===== src/rtl/hazard_sequencer.sv =====
// Pipeline control for the 5-stage core: load-use stall, mispredict flush, mul/div wait.
// Stage controls are combinational from state and inputs; counters and err are registered.
module hazard_sequencer #(
   parameter int REG_ADDR_W = 5,
   parameter int CNT_W      = 16,
   parameter int MC_TIMEOUT = 64
) (
   input  logic                  clk,
   input  logic                  rst_n,
   input  logic [REG_ADDR_W-1:0] if_id_rs1,
   input  logic [REG_ADDR_W-1:0] if_id_rs2,
   input  logic                  if_id_use_rs1,
   input  logic                  if_id_use_rs2,
   input  logic [REG_ADDR_W-1:0] id_ex_rd,
   input  logic                  id_ex_mem_read,
   input  logic                  id_ex_mc_op,
   input  logic                  ex_mispredict,
   input  logic                  mc_done,
   output logic                  pc_en,
   output logic                  if_id_en,
   output logic                  id_ex_en,
   output logic                  if_id_flush,
   output logic                  id_ex_flush,
   output logic                  ctrl_sel,
   output logic                  mc_start,
   output logic                  ex_hold,
   output logic [CNT_W-1:0]      stall_cnt,
   output logic [CNT_W-1:0]      flush_cnt,
   output logic                  err
);

   localparam int WAIT_W = $clog2(MC_TIMEOUT + 1);

   typedef enum logic {RUN, MC_WAIT} state_t;

   state_t            state;
   logic [WAIT_W-1:0] wait_cnt;
   logic              lu;
   logic              timeout;
   logic              release_mc;

   assign lu = id_ex_mem_read && (id_ex_rd != '0) &&
               ((if_id_use_rs1 && (if_id_rs1 == id_ex_rd)) ||
                (if_id_use_rs2 && (if_id_rs2 == id_ex_rd)));

   // Timeout releases on the MC_WAIT cycle after MC_TIMEOUT full wait cycles.
   assign timeout    = (state == MC_WAIT) && (wait_cnt == WAIT_W'(MC_TIMEOUT));
   assign release_mc = (state == MC_WAIT) && (mc_done || timeout);

   always_comb begin
      pc_en       = 1'b1;
      if_id_en    = 1'b1;
      id_ex_en    = 1'b1;
      if_id_flush = 1'b0;
      id_ex_flush = 1'b0;
      ctrl_sel    = 1'b1;
      mc_start    = 1'b0;
      ex_hold     = 1'b0;
      case (state)
         RUN: begin
            if (ex_mispredict) begin
               if_id_flush = 1'b1;
               id_ex_flush = 1'b1;
            end else if (id_ex_mc_op) begin
               mc_start = 1'b1;
               pc_en    = 1'b0;
               if_id_en = 1'b0;
               id_ex_en = 1'b0;
               ex_hold  = 1'b1;
            end else if (lu) begin
               pc_en    = 1'b0;
               if_id_en = 1'b0;
               ctrl_sel = 1'b0;
            end
         end
         MC_WAIT: begin
            if (!release_mc) begin
               pc_en    = 1'b0;
               if_id_en = 1'b0;
               id_ex_en = 1'b0;
               ex_hold  = 1'b1;
            end
         end
         default: ;
      endcase
   end

   always_ff @(posedge clk or negedge rst_n) begin
      if (!rst_n) begin
         state     <= RUN;
         wait_cnt  <= '0;
         stall_cnt <= '0;
         flush_cnt <= '0;
         err       <= 1'b0;
      end else begin
         case (state)
            RUN: begin
               if (ex_mispredict) begin
                  if (flush_cnt != '1) flush_cnt <= flush_cnt + 1'b1;
               end else if (id_ex_mc_op) begin
                  state    <= MC_WAIT;
                  wait_cnt <= '0;
                  if (mc_done) err <= 1'b1;
               end
            end
            MC_WAIT: begin
               if (ex_mispredict) err <= 1'b1;
               if (release_mc) begin
                  state <= RUN;
                  if (!mc_done) err <= 1'b1;
               end else begin
                  wait_cnt <= wait_cnt + 1'b1;
               end
            end
            default: state <= RUN;
         endcase
         if (!pc_en && (stall_cnt != '1)) stall_cnt <= stall_cnt + 1'b1;
      end
   end

endmodule

===== config.mk =====
export PLATFORM = asap7
export DESIGN_NAME = hazard_sequencer
export DESIGN_NICKNAME = d
export VERILOG_FILES = /design/src/rtl/hazard_sequencer.sv
export SDC_FILE = /design/constraint.sdc
export NUM_CORES = 1
export LEC_CHECK = 0
export BUFFER_PORTS_ARGS = -buffer_cell BUFx4_ASAP7_75t_R
export CAP_MARGIN = 20
export CORE_MARGIN = 1.2
export CORE_UTILIZATION = 43
export CORNER = TC
export DETAILED_ROUTE_END_ITERATION = 7
export GPL_TIMING_DRIVEN = 0
export PLACE_DENSITY_LB_ADDON = 0.1
export SYNTH_ARGS = -nofsm -noshare
export SYNTH_HDL_FRONTEND = slang
export SYNTH_SLANG_ARGS = --single-unit

===== constraint.sdc =====
# times in ps, capacitances in fF
create_clock -name clk -period 440 [get_ports clk]
set_clock_uncertainty 5 [all_clocks]
set_input_delay 22 -clock clk [delete_from_list [all_inputs] [get_ports clk]]
set_output_delay 22 -clock clk [all_outputs]
set_load 1 [all_outputs]

==> results.txt <==
final setup fails -> 0
Clock Path Buffers -> 2
Via-to-Cell Ratio -> 5.77
synth-to-layout area growth -> 32.7%
Critical Path Max Stage Delay -> 83 ps
Pleak -> 34.8 nW
Max Slew Vio Count -> 0
CP required -> 470 ps
Buf+Inv Stages, Crit Path -> 1
Storage cell area -> 15.5 um2
largest net degree at the start of global routing -> 42
DRT antenna net count -> 0
vias -> 2301
Hold Fails Final Rpt -> 0
CTS buffer count -> 5
Yosys reg bits -> 41
Die W -> 11.2 um
R2R setup slack -> 82 ps
Post-CTS Setup Inserts -> 0
Initial Utilization -> 44.1%
Min-Delay Path Class -> in2reg
WL/cell -> 1.51 um
Final Non-Filler Cells -> 399
PwrDens -> 8340 nW/um2
RSZ-0062 raised after global routing -> false
DRT Pass-1 Iters -> 3
first-pass GRT wire length -> 1020 um
average cell area after synthesis -> 0.150 um2
Crit path max-delay family -> simple AND/OR/NAND/NOR gates
CTS tree -> done
Power, Total -> 0.369 mW
Final GP Congestion -> 0.540
vias in the first global route -> 2310
WL M2 -> 232 um
Mapped Area -> 33.3 um2
site row count -> 32
fin crit period -> 358 ps
startpoint types -> register
HPWL Detailed -> 488 um
Worst-Skew Late Latency -> 54 ps
fin nets -> 358
crit-path most repeated cell -> OR4x1
sequential-to-total area share from yosys stat -> 46.7%
placed cells -> 389
max_slew headroom -> 43.4%
crit path kind -> reg2reg
IO buf count -> 63
global route overflow -> 0
Crit. End Element -> register
Achievable Freq -> 2.80 GHz
io pins -> 64
core area -> 75.6 um2
Peak VDD IR -> 1.83 mV
result of the run -> completed
Detailed Route WL -> 602 um
CP Max Fanout -> 10
number of synthesis warnings -> 1
Post-Syn Instances -> 222
slowest CP cell -> DFFASRHQNx1
clock root buffer -> BUFx2
max-cap violations -> 0
Netlist cell types -> 30
sum of negative setup slack -> 0 ps
Die H -> 11.2 um
fin crit share -> 81.3%
area of the multi-input gates -> 15.4 um2
share of cells above drive strength 1 -> 38.5%
crit-path cells -> OR4x1 > OR4x1 > OR5x1 > NAND2x1 > BUFx6f > OR3x2 > XNOR2x1
Slew @ Worst Pin -> 181 ps
diodes inserted -> 0
critical path arrival -> 387 ps
DRT iter0 DRCs -> 101
DR WL M3 -> 269 um
routed wl M4 -> 75 um
clock sinks -> 41
Total Routing Usage GR -> 6.29%
Clock transition at path regs -> 38 ps
DRC violations left -> 0
total die area -> 125 um2
htree depth -> 2
# fillers -> 432
## tightest hold or removal path: stages
cell and delay [ps]:
BUFx4 24, AO21x1 18, AO221x1 22
## registers in the layout (all words and copies together) (netlist names)
signal and cells:
wait_cnt 7, stall_cnt 16, flush_cnt 16, state 1, err 1
## kinds of logic after synthesis
logic type	share of synthesized area [%]
AND/OR/NAND/NOR	21.1
buffers and inverters	6.87
flip-flops	46.7
XOR/XNOR	16.2
AO/OA/AOI/OAI	9.10
other	0.131
## placed cells by master (no fill, tap or decap), types with 8 or more instances in the layout
cell,count
XNOR2x2,24
NOR2x1,10
BUFx2,11
OAI21x1,8
AND3x1,9
AND2x2,10
NAND2x1,8
INVx1,40
BUFx4,63
OR4x1,13
TIEHIx1,41
DFFASRHQNx1,41
## through the flow
stage,cell area [um2],hold slack (ps),util (%),setup slack (ps)
2_1_floorplan,35.1,-4.16,-,104
3_3_place_gp,43.4,39.5,57.4,86.4
3_5_place_dp,43.4,39.9,57.4,85.8
4_1_cts,44.2,6.93,58.5,82.7
5_1_grt,44.2,5.23,58.5,72.3
6_report,44.2,9.15,58.5,82.3
## cell usage after synthesis, drive strengths merged
cell type  number  share of area (%)
OR5             2               0.70
AND3           10                2.7
AO22            1               0.44
NAND2           8                2.1
OR2             4                1.1
OA22            1               0.44
AO32            1               0.35
XOR2            2               0.96
OR4            13                4.0
AO21            3               0.79
OA21            4                1.2
OAI22           1               0.44
AND4            6                1.8
OR3            10                2.8
AOI21           5                1.8
AND5            2               0.70
NOR2           10                2.6
INV            40                5.3
TIEHI           1               0.13
DFFASRHQN      41                 47
BUF             6                1.6
XNOR2          31                 15
AND2           10                2.6
OAI21           8                2.8
AO221           2               0.88
## cell type report
type / instances / area share (%)
tap: 64 / 4.22
buffer: 6 / 1.22
multi-input combinational: 134 / 34.9
sequential: 41 / 35.1
tie: 41 / 4.06
clock inverter: 1 / 0.165
clock buffer: 6 / 1.29
timing repair buffer: 66 / 15.0
inverter: 40 / 3.96
## metal layers
metal | share of wire, % | vias up | global-route usage, %
M6 | 0 | 0 | 0
M7 | 0 | - | 0
M3 | 45 | 123 | 11.7
M2 | 39 | 1251 | 13.2
M1 | - | 895 | -
M5 | 4.0 | 0 | 2.38
M4 | 12 | 32 | 3.78
## power breakdown
| group | internal [mW] | switching (mW) |
|---|---|---|
| combinational | 0.0903 | 0.0642 |
| sequential | 0.129 | 0.0283 |
| clock | 0.0221 | 0.0352 |
## path summary, 6_finish.rpt
path                               startpoint       endpoint  depth (start not counted)
worst min-delay path            ex_mispredict            err                          3
max in group asynchronous               rst_n    wait_cnt[0]                          3
worst min register to register  flush_cnt[15]  flush_cnt[15]                          1
worst max register to register   flush_cnt[1]   flush_cnt[2]                          7
worst max-delay path             flush_cnt[1]   flush_cnt[2]                          7
min in group asynchronous               rst_n   stall_cnt[1]                          3
## repair_timing
item | CTS | global route
gates resized for setup | 0 | 0
hold buffers | 3 | 0
endpoints found under the hold margin | 42 | 0
No activity file was read; power rests on OpenSTA's default activity.
